[src/rtl/lcd_pkg.sv]
// Shared constants, state encodings and character helper for the LCD hex display.
package lcd_pkg;

   // HD44780 command bytes
   localparam logic [7:0] FUNC_SET = 8'h38;  // 8-bit bus, 2 lines, 5x8 font
   localparam logic [7:0] DISP_ON  = 8'h0C;  // display on, cursor off
   localparam logic [7:0] CLEAR    = 8'h01;  // clear display (slow command)
   localparam logic [7:0] ENTRY    = 8'h06;  // increment address, no shift
   localparam logic [7:0] LINE0    = 8'h80;  // DDRAM address 0x00
   localparam logic [7:0] LINE1    = 8'hC0;  // DDRAM address 0x40

   typedef enum logic [1:0] {
      ST_PWRUP,
      ST_INIT,
      ST_IDLE,
      ST_REFRESH
   } state_e;

   typedef enum logic [1:0] {
      WR_IDLE,
      WR_SETUP,
      WR_EN,
      WR_WAIT
   } wr_phase_e;

   // 0-9 -> '0'-'9', A-F -> 'A'-'F'
   function automatic logic [7:0] hex_to_ascii(input logic [3:0] nib);
      logic [7:0] ch;
      if (nib < 4'd10) ch = 8'h30 + {4'h0, nib};
      else             ch = 8'h37 + {4'h0, nib};
      return ch;
   endfunction

   // Init command sequence, in the order it is sent
   function automatic logic [7:0] init_cmd(input logic [1:0] idx);
      logic [7:0] cmd;
      case (idx)
         2'd0:    cmd = FUNC_SET;
         2'd1:    cmd = DISP_ON;
         2'd2:    cmd = CLEAR;
         default: cmd = ENTRY;
      endcase
      return cmd;
   endfunction

endpackage

[src/rtl/lcd_byte_writer.sv]
// Drives one LCD bus transaction: a setup cycle, an EN pulse, then a hold/wait.
// A new byte may be started in the cycle oDone is high so bytes chain with no gap.
module lcd_byte_writer
   import lcd_pkg::*;
#(
   parameter int EN_PULSE_CYC   = 16,
   parameter int CMD_WAIT_CYC   = 2000,
   parameter int CLEAR_WAIT_CYC = 82000,
   parameter int CNT_W          = 17
) (
   input  logic       iCLK,
   input  logic       iRST_N,
   input  logic       iStart,
   input  logic       iRS,
   input  logic [7:0] iByte,
   input  logic       iLong,
   output logic       oDone,
   output logic       LCD_EN,
   output logic       LCD_RS,
   output logic [7:0] LCD_DATA
);

   wr_phase_e        phase_q, phase_d;
   logic [CNT_W-1:0] cnt_q, cnt_d;
   logic             en_q, en_d;
   logic             rs_q, rs_d;
   logic [7:0]       data_q, data_d;
   logic             long_q, long_d;
   logic             done;

   assign done     = (phase_q == WR_WAIT) && (cnt_q == '0);
   assign oDone    = done;
   assign LCD_EN   = en_q;
   assign LCD_RS   = rs_q;
   assign LCD_DATA = data_q;

   // Phase sequencing; RS/DATA only load on a start, so they are frozen while EN is high
   always_comb begin
      phase_d = phase_q;
      cnt_d   = cnt_q;
      en_d    = en_q;
      rs_d    = rs_q;
      data_d  = data_q;
      long_d  = long_q;
      case (phase_q)
         WR_SETUP: begin
            phase_d = WR_EN;
            en_d    = 1'b1;
            cnt_d   = CNT_W'(EN_PULSE_CYC - 1);
         end
         WR_EN: begin
            if (cnt_q == '0) begin
               phase_d = WR_WAIT;
               en_d    = 1'b0;
               cnt_d   = long_q ? CNT_W'(CLEAR_WAIT_CYC - 1) : CNT_W'(CMD_WAIT_CYC - 1);
            end else begin
               cnt_d = cnt_q - 1'b1;
            end
         end
         WR_WAIT: begin
            if (cnt_q == '0) phase_d = WR_IDLE;
            else             cnt_d   = cnt_q - 1'b1;
         end
         default: ;
      endcase
      if (iStart && (phase_q == WR_IDLE || done)) begin
         phase_d = WR_SETUP;
         en_d    = 1'b0;
         rs_d    = iRS;
         data_d  = iByte;
         long_d  = iLong;
      end
   end

   // State registers; reset drops EN immediately, even mid-pulse
   always_ff @(posedge iCLK or negedge iRST_N) begin
      if (!iRST_N) begin
         phase_q <= WR_IDLE;
         cnt_q   <= '0;
         en_q    <= 1'b0;
         rs_q    <= 1'b0;
         data_q  <= 8'h00;
         long_q  <= 1'b0;
      end else begin
         phase_q <= phase_d;
         cnt_q   <= cnt_d;
         en_q    <= en_d;
         rs_q    <= rs_d;
         data_q  <= data_d;
         long_q  <= long_d;
      end
   end

endmodule

[src/rtl/lcd_multi_hex_display.sv]
// Latches up to NUM_WORDS words and shows each in hex on its own 16x2 LCD line.
// Owns power-up wait, HD44780 init and refresh-on-change sequencing.
module lcd_multi_hex_display
   import lcd_pkg::*;
#(
   parameter int WORD_W         = 32,
   parameter int NUM_WORDS      = 2,
   parameter int SEL_W          = 1,
   parameter int EN_PULSE_CYC   = 16,
   parameter int CMD_WAIT_CYC   = 2000,
   parameter int CLEAR_WAIT_CYC = 82000,
   parameter int POWERUP_CYC    = 750000
) (
   input  logic              iCLK,
   input  logic              iRST_N,
   input  logic              iSET,
   input  logic [SEL_W-1:0]  iSEL,
   input  logic [WORD_W-1:0] iDATA,
   output logic              oREADY,
   output logic              oBUSY,
   output logic [7:0]        LCD_DATA,
   output logic              LCD_RW,
   output logic              LCD_EN,
   output logic              LCD_RS
);

   localparam int NCH      = WORD_W / 4;
   localparam int MAX_A    = (POWERUP_CYC > CLEAR_WAIT_CYC) ? POWERUP_CYC : CLEAR_WAIT_CYC;
   localparam int MAX_B    = (CMD_WAIT_CYC > EN_PULSE_CYC) ? CMD_WAIT_CYC : EN_PULSE_CYC;
   localparam int WAIT_MAX = (MAX_A > MAX_B) ? MAX_A : MAX_B;
   localparam int WAIT_W   = $clog2(WAIT_MAX + 1);

   state_e                             state_q, state_d;
   logic [WAIT_W-1:0]                  wait_q, wait_d;
   logic [1:0]                         idx_q, idx_d;
   logic                               line_q, line_d;
   logic [3:0]                         char_q, char_d;
   logic                               in_cmd_q, in_cmd_d;
   logic                               dirty_q, dirty_d;
   logic                               ready_q, ready_d;
   logic                               busy_q, busy_d;
   logic [NUM_WORDS-1:0][WORD_W-1:0]   shadow_q, shadow_d;
   logic [NUM_WORDS-1:0][WORD_W-1:0]   disp_q, disp_d;

   logic              start, st_rs, st_long, wr_done;
   logic [7:0]        st_byte;
   logic [WORD_W-1:0] cur_word;
   logic [3:0]        nxt_char;
   logic [5:0]        sh;
   logic [7:0]        nxt_ascii;

   assign oREADY = ready_q;
   assign oBUSY  = busy_q;
   assign LCD_RW = 1'b0;

   // Next character to send: the first one right after the line command, else the following one
   always_comb begin
      cur_word = '0;
      for (int w = 0; w < NUM_WORDS; w++)
         if (32'(line_q) == w) cur_word = disp_q[w];
      nxt_char  = in_cmd_q ? 4'd0 : char_q + 4'd1;
      sh        = 6'(4 * (NCH - 1)) - {nxt_char, 2'b00};
      nxt_ascii = hex_to_ascii(4'(cur_word >> sh));
   end

   // Sequencer, capture and snapshot logic
   always_comb begin
      state_d  = state_q;
      wait_d   = wait_q;
      idx_d    = idx_q;
      line_d   = line_q;
      char_d   = char_q;
      in_cmd_d = in_cmd_q;
      dirty_d  = dirty_q;
      ready_d  = ready_q;
      shadow_d = shadow_q;
      disp_d   = disp_q;
      start    = 1'b0;
      st_rs    = 1'b0;
      st_byte  = 8'h00;
      case (state_q)
         ST_PWRUP: begin
            if (wait_q == WAIT_W'(POWERUP_CYC - 1)) begin
               state_d = ST_INIT;
               idx_d   = 2'd0;
               start   = 1'b1;
               st_byte = init_cmd(2'd0);
            end else begin
               wait_d = wait_q + 1'b1;
            end
         end
         ST_INIT: begin
            if (wr_done) begin
               if (idx_q == 2'd3) begin
                  ready_d = 1'b1;
                  state_d = ST_IDLE;
               end else begin
                  idx_d   = idx_q + 2'd1;
                  start   = 1'b1;
                  st_byte = init_cmd(idx_q + 2'd1);
               end
            end
         end
         ST_IDLE: begin
            // Snapshot uses the shadows as of the previous edge; the line-0
            // command does not depend on them, so it starts in the same cycle.
            if (dirty_q) begin
               disp_d   = shadow_q;
               dirty_d  = 1'b0;
               state_d  = ST_REFRESH;
               line_d   = 1'b0;
               in_cmd_d = 1'b1;
               start    = 1'b1;
               st_byte  = LINE0;
            end
         end
         default: begin
            if (wr_done) begin
               if (in_cmd_q) begin
                  in_cmd_d = 1'b0;
                  char_d   = 4'd0;
                  start    = 1'b1;
                  st_rs    = 1'b1;
                  st_byte  = nxt_ascii;
               end else if (char_q == 4'(NCH - 1)) begin
                  if (32'(line_q) == NUM_WORDS - 1) begin
                     state_d = ST_IDLE;
                  end else begin
                     line_d   = 1'b1;
                     in_cmd_d = 1'b1;
                     start    = 1'b1;
                     st_byte  = LINE1;
                  end
               end else begin
                  char_d  = nxt_char;
                  start   = 1'b1;
                  st_rs   = 1'b1;
                  st_byte = nxt_ascii;
               end
            end
         end
      endcase
      // A capture always wins over the snapshot's dirty clear
      for (int w = 0; w < NUM_WORDS; w++)
         if (iSET && (32'(iSEL) == w)) begin
            shadow_d[w] = iDATA;
            dirty_d     = 1'b1;
         end
      st_long = !st_rs && (st_byte == CLEAR);
      busy_d  = (state_d != ST_IDLE) || dirty_d;
   end

   // State registers
   always_ff @(posedge iCLK or negedge iRST_N) begin
      if (!iRST_N) begin
         state_q  <= ST_PWRUP;
         wait_q   <= '0;
         idx_q    <= 2'd0;
         line_q   <= 1'b0;
         char_q   <= 4'd0;
         in_cmd_q <= 1'b0;
         dirty_q  <= 1'b1;
         ready_q  <= 1'b0;
         busy_q   <= 1'b1;
         shadow_q <= '0;
         disp_q   <= '0;
      end else begin
         state_q  <= state_d;
         wait_q   <= wait_d;
         idx_q    <= idx_d;
         line_q   <= line_d;
         char_q   <= char_d;
         in_cmd_q <= in_cmd_d;
         dirty_q  <= dirty_d;
         ready_q  <= ready_d;
         busy_q   <= busy_d;
         shadow_q <= shadow_d;
         disp_q   <= disp_d;
      end
   end

   lcd_byte_writer #(
      .EN_PULSE_CYC  (EN_PULSE_CYC),
      .CMD_WAIT_CYC  (CMD_WAIT_CYC),
      .CLEAR_WAIT_CYC(CLEAR_WAIT_CYC),
      .CNT_W         (WAIT_W)
   ) u_writer (
      .iCLK    (iCLK),
      .iRST_N  (iRST_N),
      .iStart  (start),
      .iRS     (st_rs),
      .iByte   (st_byte),
      .iLong   (st_long),
      .oDone   (wr_done),
      .LCD_EN  (LCD_EN),
      .LCD_RS  (LCD_RS),
      .LCD_DATA(LCD_DATA)
   );

endmodule

[config.mk]
export PLATFORM = ihp-sg13g2
export DESIGN_NAME = lcd_multi_hex_display
export DESIGN_NICKNAME = d
export VERILOG_FILES = /design/src/rtl/lcd_pkg.sv /design/src/rtl/lcd_byte_writer.sv /design/src/rtl/lcd_multi_hex_display.sv
export SDC_FILE = /design/constraint.sdc
export NUM_CORES = 1
export LEC_CHECK = 0
export ABC_AREA = 1
export BUFFER_PORTS_ARGS = -buffer_cell sg13g2_buf_4
export CAP_MARGIN = 0
export CORE_UTILIZATION = 50
export CTS_CLUSTER_DIAMETER = 60
export DETAILED_ROUTE_END_ITERATION = 6
export PLACE_DENSITY = 0.72
export SLEW_MARGIN = 20
export SYNTH_ARGS = -nofsm -noshare
export SYNTH_HDL_FRONTEND = slang
export SYNTH_SLANG_ARGS = --single-unit
[constraint.sdc]
create_clock -name iCLK -period 1.89 [get_ports iCLK]
set_input_delay 0 -clock iCLK [delete_from_list [all_inputs] [get_ports iCLK]]
set_output_delay 0 -clock iCLK [all_outputs]
set_load 0.01 [all_outputs]
# Word level (Yosys, flattened, before mapping)
# Cells that the tools add are included.
[classes] n_addsub=7 order_cmp=1 eq_ne=21 shift=1 n_mux=65 bitwise=4 n_reduce_logical=30
[op_table] operator="20-bit one-hot mux with 3 select lines" n=1
[op_table] operator="20-bit 2-to-1 mux" n=2
[op_table] operator="8-bit 2-to-1 mux" n=5
[op_table] operator="32-bit 2-to-1 mux" n=1
[op_table] operator="32-bit by 6-bit right shift with 4-bit output" n=1
[op_table] operator="2-bit 2-to-1 mux" n=14
[op_table] operator="1-bit 2-to-1 mux" n=25
[op_table] operator="8-bit one-hot mux with 3 select lines" n=1
[op_table] operator="20-bit by 1-bit adder with 20-bit output, second input constant" n=1
[op_table] operator="20-bit == test, second input constant" n=1
[op_table] operator="20-bit logical NOT" n=1
[op_table] operator="20-bit by 1-bit subtractor with 20-bit output, second input constant" n=1
[op_table] operator="6-bit 2-to-1 mux" n=3
[op_table] operator="6-bit one-hot mux with 3 select lines" n=1
[op_table] operator="17-bit 2-to-1 mux" n=1
[op_table] operator="6-bit by 4-bit adder with 7-bit output, first input constant" n=2
[op_table] operator="4-bit 2-to-1 mux" n=3
[op_table] operator="2-bit inequality test, second input constant" n=6
[op_table] operator="2-bit one-hot mux with 3 select lines" n=2
[op_table] operator="3-bit AND reduction" n=4
[op_table] operator="2-bit == test, second input constant" n=5
[op_table] operator="8-bit by 1-bit == test with 1-bit output, second input constant" n=1
[op_table] operator="2-bit AND reduction" n=4
[op_table] operator="7-bit 2-to-1 mux" n=1
[op_table] operator="other kinds (24)" n=42
[word_totals] reg_bits=194 input_bits=36 out_inout_bits=13

# Depth between registers and ports, before layout
# Gate-level depths: netlist of the first run.
[depth] word_depth=12 mapped_depth=19

# Modules after synthesis
# From an unflattened synthesis of the first run, not the netlist that was laid out.
[unflattened] cells_unflattened=934 hier_area_um2=16251.5
[by_module_without_submodules] module="lcd_multi_hex_display" n_inst=1 cells_each=730 area_per_inst_um2=13219.7 seq_area_each_um2=7887.2
[by_module_without_submodules] module="lcd_byte_writer" n_inst=1 cells_each=204 area_per_inst_um2=3031.8 seq_area_each_um2=1616.6

# Worst setup path before layout of the first run
# Ideal clock, no wire load.
[synth_path] kind="register to register" start="register u_writer.cnt_q[0]" end="register u_writer.rs_q, in the netlist u_writer.LCD_RS" setup_time_ns=0.119 arrival_time_ns=1.562 t_required_ns=1.771 slack_ns=0.209 stages_incl_launch_ff=13 path_buffers=3 path_cell_list="dfrbpq_1 nor3_2 nand3_1 nor3_2 nand4_1 buf_4 nor3_2 nand4_1 buf_4 nand2_2 nand3_1 buf_4 a21o_1"
[synth_between] elab_chain_len=5
[synth_lines] item="start, declared" line="lcd_byte_writer.sv:24" text="logic [CNT_W-1:0] cnt_q, cnt_d;"
[synth_lines] item="start signal, assigned" line="lcd_byte_writer.sv:86" text="cnt_q <= cnt_d;"
[synth_lines] item="20-bit logical NOT (*)" line="lcd_byte_writer.sv:31" text="assign done = (phase_q == WR_WAIT) && (cnt_q == '0);"
[synth_lines] item="1-bit logical AND (*)" line="lcd_byte_writer.sv:31"
[synth_lines] item="1-bit 2-to-1 mux, on equally long branches" line="lcd_multi_hex_display.sv:118, lcd_multi_hex_display.sv:93"
[synth_lines] item="1-bit one-hot mux with 3 select lines" line="lcd_multi_hex_display.sv:81" text="case (state_q)"
[synth_lines] item="1-bit logical AND" line="lcd_byte_writer.sv:66" text="if (iStart && (phase_q == WR_IDLE || done)) begin"
[synth_lines] item="end signal, assigned" line="lcd_byte_writer.sv:88" text="rs_q <= rs_d;"
[synth_lines] item="end, declared" line="lcd_byte_writer.sv:26" text="logic rs_q, rs_d;"
# Mark *: on every way between the ends. The rest lies on a longest branch, timed or not.
# A chain may end at the register's enable or synchronous reset.

# Worst setup path after layout of the first run
[layout_path] start="register u_writer.cnt_q[2]" end="register u_writer.data_q[0], in the netlist u_writer.LCD_DATA[0]"
[layout_between] elab_chain_len=5
[layout_lines] item="20-bit logical NOT (*)" line="lcd_byte_writer.sv:31"
[layout_lines] item="1-bit logical AND (*)" line="lcd_byte_writer.sv:31"
[layout_lines] item="1-bit 2-to-1 mux, on equally long branches" line="lcd_multi_hex_display.sv:118, lcd_multi_hex_display.sv:93"
[layout_lines] item="1-bit one-hot mux with 3 select lines" line="lcd_multi_hex_display.sv:81"
[layout_lines] item="1-bit logical AND" line="lcd_byte_writer.sv:66"
[layout_lines] item="end signal, assigned" line="lcd_byte_writer.sv:89" text="data_q <= data_d;"
[layout_lines] item="end, declared" line="lcd_byte_writer.sv:27" text="logic [7:0] data_q, data_d;"
# Marked as above.

==> run metrics, run 1 <==
status=complete, but fails checks; failing checks=fanout limit; CTS Buf Count=49; Seq cells post-synth=between 150 and 200; deepest clock path buffer count=3; multi-input logic area=roughly 5500 um2; Fmax=around 550 MHz; largest net degree at the start of global routing=17; cell with the most instances after synthesis=nand2_1; Leak Pwr=~900 nW; # diodes=0; Netlist Area Pre-Place=16140 um2; Detailed Route Iter0 Violations=253; CTS sink count=roughly 190; Worst Setup Path Type=reg -> reg; vias in the first global route=a little over 7000; core footprint=31810 um2; post-layout power=approximately 10 mW; Layout Nets=1256; Max-cap violations=0; pwr/cell area=about 500 nW/um2; vias per cell=5.716; PortBufs=47; Hold Path Class=in -> reg; Detailed Place HPWL=~20000 um; area leader, netlist=dfrbpq_1; Slew HR=0.8838; number of H-tree levels=5; # rows=between 40 and 50; skew final=0.02178 ns; Synth top area share=0.5858; Tot GR Track Use=0.07827; # Taps=0; Final setup viols=0; DRC viols=0; worst-margin pin slew=slightly below 0.3 ns; critical path's top delay family=simple AND/OR/NAND/NOR gates; clk root buf=buf_8; pins over their fanout limit=1; WP data required=between 2 and 2.5 ns; Worst Path Max Fanout=6; initial antenna violation count=0; Synthesis Warnings=1; I/O pins=between 40 and 50; 1st-pass router iterations=4; Slew Viols, Final=0; crit path cell chain=nor3_2 > nand3_1 > nor3_2 > nand4_1 > nor3_2 > nand4_1 > buf_2 > nand2_2 > nand3_1 > buf_2 > nand2_2 > nand3_1; post-synthesis cell type count=30; initial core utilization=0.5074; Worst VDD drop=7325 uV; antenna viol nets, final=0; Mapped Nets=a little over 1000; FILL cells=between 1500 and 2000; Non-Filler Instances=1219; final WL=26750 um; register area=9458 um2; WL per Instance=roughly 22 um; sequential area share after synthesis=0.5858; share of post-route cells with drive strength above 1=0.1214; height of the die=214.7 um; clk slew on worst S/H paths=approximately 0.030 ns; Area Growth Syn to Fin=21.40%; Worst setup EP type=register; gpl congestion=between 0.4 and 0.5; Inst Count DP=between 1000 and 1500; CTS tree=done; Primary FF master, synth=dfrbpq_1; CP startpoint kind=register; final hold slack=~0.14 ns; full die area=about 46000 um2; period utilization=0.9568; vias post-DR=approximately 7000; Util after Layout=0.6161; global-route wire length before repair=about 43000 um; CP max stage delay=0.19 ns; Arr. time, crit path=about 2.1 ns; Syn Inst Count=997; worst skew pair latency=about 0.4 ns; Mapped Avg Cell Area=about 16 um2; slowest CP cell=dfrbpq_1; Synth top cells by count=nand2_1 (216), dfrbpq_1 (193), inv_1 (151), o21ai_1 (151), nand3_1 (63); Remaining Overflow, GRT=0; die width=214.7 um; Hold Violations, Final=0; CP bufs+invs=2; Synth area leaders=dfrbpq_1 (59%), nand2_1 (9.7%), o21ai_1 (8.5%), inv_1 (5.1%), nand3_1 (3.5%); fin crit period=around 1.8 ns
-- cells by family (layout without fill, tap and decap cells) --
family | Yosys count | in the layout | synth area share
AND/OR/NAND/NOR | 360 | 360 | 0.1805
AO/OA/AOI/OAI | 203 | 203 | 0.1157
buffers and inverters | 199 | 421 | 0.07667
flip-flops | 193 | 193 | 0.5858
XOR/XNOR | 23 | 23 | 0.02068
multiplexers | 18 | 18 | 0.02023
other | 1 | 1 | 0.0004496
-- final timing paths --
path	start	to	slack (ns)	cells past startpoint
worst max-delay path	u_writer.cnt_q[2]$_DFFE_PN0P_	u_writer.LCD_DATA[0]$_DFFE_PN0P_	0.08	12
worst min-delay path	iSET	dirty_q$_DFF_PN1_	0.14	3
worst max register to register	u_writer.cnt_q[2]$_DFFE_PN0P_	u_writer.LCD_DATA[0]$_DFFE_PN0P_	0.08	12
worst min register to register	wait_q[11]$_DFFE_PN0P_	wait_q[11]$_DFFE_PN0P_	0.28	1
max in group asynchronous	iRST_N	disp_q[51]$_DFFE_PN0P_	0.92	6
min in group asynchronous	iRST_N	u_writer.cnt_q[1]$_DFFE_PN0P_	0.21	2
-- power by group --
group	internal, mW	switching, mW
Clock	2.51	1.21
Combinational	0.135	0.146
Sequential	5.71	0.0604
Total	8.36	1.42
-- layout by cell type, fill, tap and decap left out, types with 8 or more instances in the layout --
| cell | count |
|---|---|
| nand2_2 | 12 |
| dfrbpq_1 | 191 |
| buf_1 | 116 |
| buf_16 | 16 |
| nor2_2 | 8 |
| nand3_1 | 63 |
| dlygate4sd3_1 | 35 |
| nand2_1 | 213 |
| a21oi_1 | 39 |
| buf_2 | 17 |
| mux2_1 | 18 |
| buf_4 | 49 |
| o21ai_1 | 151 |
| buf_8 | 34 |
| nor2_1 | 26 |
| a22oi_1 | 8 |
| inv_1 | 152 |
| xnor2_1 | 18 |
-- per-layer routing --
metal,part of all wire,vias up,track usage,routed length [um]
Metal2,0.54,3079,0.1929,14510
Metal4,0.023,0,0,615
Metal5,0,-,0,0
Metal3,0.43,85,0.1265,11630
Metal1,-,3804,-,-
-- metrics by stage --
| step | TNS (ns) | worst slack, ns | instance area, um2 |
|---|---|---|---|
| global route | -0.07173 | -0.04615 | 19600 |
| CTS | 0 | 0.005957 | 19340 |
| detailed placement | 0 | 0.03757 | 17260 |
| finish | 0 | 0.08165 | 19600 |
| global placement | 0 | 0.1166 | 17260 |
| floorplan | 0 | 0.2087 | 16140 |
-- cell type report --
type	count	area share
multi-input cells	604	0.2790
tie cells	1	0.0003704
clock buffers	49	0.07676
repair buffers	218	0.1175
inverters	153	0.04343
clock inverters	1	0.0002778
flip-flops and latches	193	0.4827
-- registers in the layout, summed over array words and instances (netlist names) --
signal / flops
u_writer.LCD_EN: 1
char_q: 4
oBUSY: 1
line_q: 1
shadow_q: 64
disp_q: 64
u_writer.LCD_DATA: 7
state_q: 2
u_writer.LCD_RS: 1
wait_q: 20
u_writer.cnt_q: 20
in_cmd_q: 1
dirty_q: 1
idx_q: 2
u_writer.phase_q: 2
oREADY: 1
u_writer.long_q: 1
-- worst register-to-register path: cells and delay by family, from the launching register on --
kind                   cells  stage delay [ns]
DFF                        1             0.19
and+or+nand+nor           10             1.23
buffers and inverters      2             0.27
-- timing repair --
| action | 4_1_cts | 5_1_grt |
|---|---|---|
| hold buffers | 35 | 0 |
| resized for setup | 0 | 14 |
| setup endpoints to repair | 0 | 35 |
| hold endpoints to repair | 67 | 0 |
| setup buffers | 0 | 29 |
No activity file was read; power rests on OpenSTA's default activity.
==> inputs of run 2 (changes only) <==
CELL_PAD_IN_SITES_DETAIL_PLACEMENT = 1   (was unset)
CELL_PAD_IN_SITES_GLOBAL_PLACEMENT = 2   (was unset)
CORE_UTILIZATION = 41   (was 50)
PLACE_DENSITY = 0.84   (was 0.72)
==> run 2 against run 1 <==
The run still ends with fanout limit unresolved. Sequential power is essentially flat. Highest routed layer unchanged. Non-clock buffer count shrank 4. Hold slack gained 0.035 ns. Power grew 0.53%. Setup slack lost 0.0038 ns.
==> run metrics, run 2 (same netlist as run 1, synthesis figures left out) <==
status=complete, but fails checks; failing checks=fanout limit; antenna viol nets, final=0; Remaining Overflow, GRT=0; PortBufs=47; vias post-DR=about 6900; core footprint=between 30000 and 40000 um2; post-layout power=a little under 10 mW; share of post-route cells with drive strength above 1=0.1309; slowest CP cell=nor4_1; worst-margin pin slew=0.2951 ns; period utilization=0.9588; WP data required=approximately 2.1 ns; worst skew pair latency=around 0.38 ns; Tot GR Track Use=0.07443; die width=between 200 and 250 um; most used cell, CP=inv_1; fin crit period=1.812 ns; clock share of power=0.384; commonest non-fill, non-tap cell in the layout=nand2_1; pwr/cell area=roughly 500 nW/um2; CTS Buf Count=between 40 and 50; critical path's top delay family=simple AND/OR/NAND/NOR gates; Layout Nets=around 1300; height of the die=approximately 230 um; Max-cap violations=0; I/O pins=49; Worst setup EP type=register; CP startpoint kind=register; clk slew on worst S/H paths=roughly 0.030 ns; Detailed Route Iter0 Violations=about 290; 1st-pass router iterations=5; Worst Path Max Fanout=4; full die area=roughly 54000 um2; sequential cell fraction of total power=0.587; most frequent cells in the layout=nand2_1 (208), dfrbpq_1 (192), inv_1 (151), o21ai_1 (151), buf_1 (109); CTS tree=done; top flop regs=disp_q x64, shadow_q x64; crit path cell chain=inv_1 > nor4_1 > nand3b_1 > nor3_1 > nand2_2 > inv_1 > nor2_1 > inv_1 > nor2_1 > inv_1 > nand2_1 > nor2_2 > buf_2 > nand2_1 > o21ai_1; FILL cells=around 2600; Fmax=approximately 550 MHz; number of H-tree levels=5; DRC viols=0; Area Growth Syn to Fin=21.66%; final WL=between 30000 and 40000 um; gpl congestion=around 0.47; global-route wire length before repair=48110 um; initial core utilization=0.4152; final hold slack=about 0.17 ns; # Taps=0; Worst VDD drop=roughly 9200 uV; Util after Layout=0.5052; Worst Setup Path Type=reg -> reg; # rows=52; Slew HR=0.8823; Sw Share=0.1499; Arr. time, crit path=just over 2 ns; Sum Neg Setup Slack=0 ns; clk root buf=buf_8; dpl cell area=between 15000 and 20000 um2; Final setup viols=0; Hold Path Class=in -> reg; # diodes=0; vias in the first global route=7600; CTS sink count=~190; Hold Violations, Final=0; Detailed Place HPWL=22520 um; CP max stage delay=roughly 0.24 ns; largest net degree at the start of global routing=17; initial antenna violation count=0; vias per cell=around 5.7; Internal=around 8.4 mW; skew final=about 0.0085 ns; Combinational Power Share=0.029; WL per Instance=~25 um; CP bufs+invs=5; Sw Pwr=approximately 1.5 mW; cell area after layout=about 20000 um2; Slew Viols, Final=0; pins over their fanout limit=1; Leak Pwr=about 1200 nW; deepest clock path buffer count=3
## run 2: cell types whose count changed in the layout (fill, tap and decap cells not counted), moves of 2 or more
cell	delta
nand2_1	-5
nand2_2	+5
buf_1	-7
buf_8	+2
## run 2: metal layers
layer / GRT usage / part of all wire / vias to the layer above / wire length (um)
Metal1: - / - / 3789 / -
Metal2: 0.1866 / 0.56 / 3136 / 17060
Metal3: 0.1181 / 0.43 / 23 / 13020
Metal4: 0 / 0.0042 / 0 / 128
Metal5: 0 / 0 / - / 0
## run 2: cell type report
class	instances	area, um2	area share
multi-input combinational	604	5503	0.2802
clock buffer	49	1504	0.07660
timing repair buffer	214	2308	0.1175
sequential	193	9457	0.4816
clock inverter	1	5.443	0.0002772
inverter	153	852.8	0.04343
tie	1	7.258	0.0003696
## run 2: worst reg2reg max path, stage by stage (launching register included)
cell	delay, ns
dfrbpq_1	0.19
inv_1	0.06
nor4_1	0.24
nand3b_1	0.17
nor3_1	0.21
nand2_2	0.11
inv_1	0.06
nor2_1	0.06
inv_1	0.05
nor2_1	0.04
inv_1	0.07
nand2_1	0.08
nor2_2	0.12
buf_2	0.12
nand2_1	0.06
o21ai_1	0.04
## run 2: repair_timing
action / in CTS / in global routing
setup endpoints to repair: 0 / 35
resized for setup: 0 / 24
setup buffers: 0 / 24
hold buffers: 35 / 0
endpoints found under the hold margin: 70 / 0
## run 2: metrics by stage
stage / cells / worst slack (ns)
floorplan: 997 / 0.2087
global placement: 1106 / 0.09329
detailed placement: 1106 / 0.03521
CTS: 1191 / 0.01720
global route: 1215 / -0.1579
finish: 1215 / 0.07783
## run 2: final timing paths
check                                        from                               end  slack [ns]  cells past startpoint
min in group asynchronous                  iRST_N     u_writer.cnt_q[0]$_DFFE_PN0P_        0.24                      2
max in group asynchronous                  iRST_N          shadow_q[21]$_DFFE_PN0P_        0.95                      5
min reg2reg                wait_q[16]$_DFFE_PN0P_            wait_q[16]$_DFFE_PN0P_        0.28                      1
min                                          iSET                 dirty_q$_DFF_PN1_        0.17                      3
max reg2reg                wait_q[16]$_DFFE_PN0P_  u_writer.LCD_DATA[7]$_DFFE_PN0P_        0.08                     15
max                        wait_q[16]$_DFFE_PN0P_  u_writer.LCD_DATA[7]$_DFFE_PN0P_        0.08                     15
## run 2: power by group through the flow
stage          clock (mW)  sequential [mW]  combinational, mW
3_3_place_gp            0             5.82              0.231
5_1_grt              4.00             5.78              0.322
6_report             3.78             5.77              0.283
4_1_cts              3.83             5.77              0.289
3_5_place_dp            0             5.82              0.242
2_1_floorplan           0             5.80              0.100
==> inputs of run 3 (changes only) <==
==> constraint.sdc (replaced) <==
create_clock -name iCLK -period 1.89 [get_ports iCLK]
set_input_delay 0.0945 -clock iCLK [delete_from_list [all_inputs] [get_ports iCLK]]
set_output_delay 0.0945 -clock iCLK [all_outputs]
set_load 0.01 [all_outputs]
==> run 3 against run 2 <==
The run still ends with fanout limit unresolved. Die area is the same. Core utilization grew 0.061 points. Final cell count grew 0.58%. Register-to-register slack gained 0.06 ns. Critical path type unchanged. Largest cell class unchanged. Combinational power is essentially flat.
==> run metrics, run 3 (same netlist as run 1, synthesis figures left out) <==
status=complete, but fails checks; failing checks=fanout limit; initial antenna violation count=0; Hold Path Class=in -> reg; full die area=54480 um2; height of the die=233.4 um; CTS tree=done; share of post-route cells with drive strength above 1=0.1318; core footprint=about 39000 um2; initial core utilization=0.4152; register-to-register setup slack=between 0.1 and 0.15 ns; global-route wire length before repair=approximately 49000 um; CP startpoint kind=register; fin crit period=1.757 ns; Non-Filler Instances=around 1200; WP data required=roughly 2.2 ns; worst setup margin=0.1331 ns; final WL=30320 um; vias in the first global route=between 7000 and 8000; number of H-tree levels=5; top flop regs=disp_q x64, shadow_q x64; Layout Nets=approximately 1300; WL per Instance=around 25 um; Leak Pwr=1217 nW; PortBufs=47; deepest clock path buffer count=3; Remaining Overflow, GRT=0; Slew Viols, Final=0; pre-CTS WS=between 0.06 and 0.07 ns; skew final=between 0.015 and 0.02 ns; clk slew on worst S/H paths=0.03 ns; pwr/cell area=roughly 500 nW/um2; Detailed Route Iter0 Violations=~270; largest net degree at the start of global routing=17; Inst Count DP=~1100; FILL cells=about 2600; commonest non-fill, non-tap cell in the layout=nand2_1; 1st-pass router iterations=5; Worst Setup Path Type=reg -> reg; Sum Neg Setup Slack=0 ns; clk root buf=buf_8; Worst Path Max Fanout=4; gpl congestion=0.4665; Fmax=569.2 MHz; Hold Crit Depth=3; worst skew pair latency=just under 0.4 ns; CTS Buf Count=roughly 50; Hold Violations, Final=0; Slew HR=0.8510; Final setup viols=0; antenna viol nets, final=0; # rows=52; Worst setup EP type=register; period utilization=0.9296; vias per cell=5.717; Detailed Place HPWL=around 22000 um; # Taps=0; Max-cap violations=0; most frequent cells in the layout=nand2_1 (212), dfrbpq_1 (189), inv_1 (151), o21ai_1 (151), buf_1 (113); worst-margin pin slew=between 0.3 and 0.4 ns; # diodes=0; R2R depth=15; Area Growth Syn to Fin=21.81%; final hold slack=roughly 0.081 ns; RSZ-0062 raised after global routing=yes; Tot GR Track Use=0.07467; register area=~9500 um2; multi-input logic area=5487 um2; Worst VDD drop=12680 uV; die width=233.4 um; DRC viols=0; CTS sink count=193; Arr. time, crit path=approximately 2.0 ns; pins over their fanout limit=1; I/O pins=49; vias post-DR=between 6000 and 7000
[run 3: changes by cell type in the layout (fill, tap and decap cells not counted), sizes merged]
| cell | change |
|---|---|
| dlygate4sd3 | -1 |
| buf | +8 |
[run 3: final timing paths]
check,startpoint,endpoint
max in group asynchronous,iRST_N,disp_q[56]$_DFFE_PN0P_
worst min register to register,wait_q[16]$_DFFE_PN0P_,wait_q[16]$_DFFE_PN0P_
min in group asynchronous,iRST_N,u_writer.cnt_q[1]$_DFFE_PN0P_
worst max register to register,wait_q[0]$_DFFE_PN0P_,wait_q[19]$_DFFE_PN0P_
worst min-delay path,iSEL,shadow_q[59]$_DFFE_PN0P_
worst max-delay path,wait_q[0]$_DFFE_PN0P_,wait_q[19]$_DFFE_PN0P_
[run 3: area by class of cell]
| type | instances | share of cell area |
|---|---|---|
| repair buffers | 221 | 0.1191 |
| tie cells | 1 | 0.0003691 |
| multi-input cells | 604 | 0.2791 |
| clock buffers | 49 | 0.07650 |
| inverters | 153 | 0.04337 |
| clock inverters | 1 | 0.0002769 |
| flip-flops and latches | 193 | 0.4813 |
[run 3: layer usage]
layer	vias to the layer above	wire length [um]	global-route usage
Metal1	3806	-	-
Metal2	3148	16910	0.1847
Metal3	32	13320	0.1204
Metal4	0	94	0
Metal5	-	0	0
[run 3: worst max-delay path: stages, from the launching register on]
cell and delay (ns):
dfrbpq_2 0.20, nand2_2 0.05, nor3_2 0.13, nand4_1 0.18, nor2_2 0.11, nand2_2 0.09, nor2_2 0.09, nand2_2 0.06
nor2_2 0.09, nand2_2 0.07, nor2_2 0.08, nand3_1 0.13, nor3_2 0.17, nand2_1 0.09, nand2_1 0.05, nand2_1 0.05
[run 3: per-stage QoR]
stage / area (um2) / util / total power [mW]
after global placement: 17280 / 0.4446 / 6.053
after global routing: 19660 / 0.5058 / 10.08
after detailed placement: 17290 / 0.4448 / 6.065
after CTS: 19340 / 0.4975 / 9.861
final: 19660 / 0.5058 / 9.812
after floorplan: 16140 / - / 5.896
[run 3: repair_timing]
item | CTS | global route
setup buffers | 0 | 30
hold endpoints to repair | 66 | 3
endpoints found under the setup margin | 0 | 40
gates resized for setup | 0 | 23
hold buffers | 33 | 1
[run 3: where the power goes]
group	switching, mW	internal, mW	total, mW
combinational	0.150	0.135	0.285
sequential	0.0619	5.71	5.77
clock	1.24	2.51	3.75
total	1.45	8.36	9.81
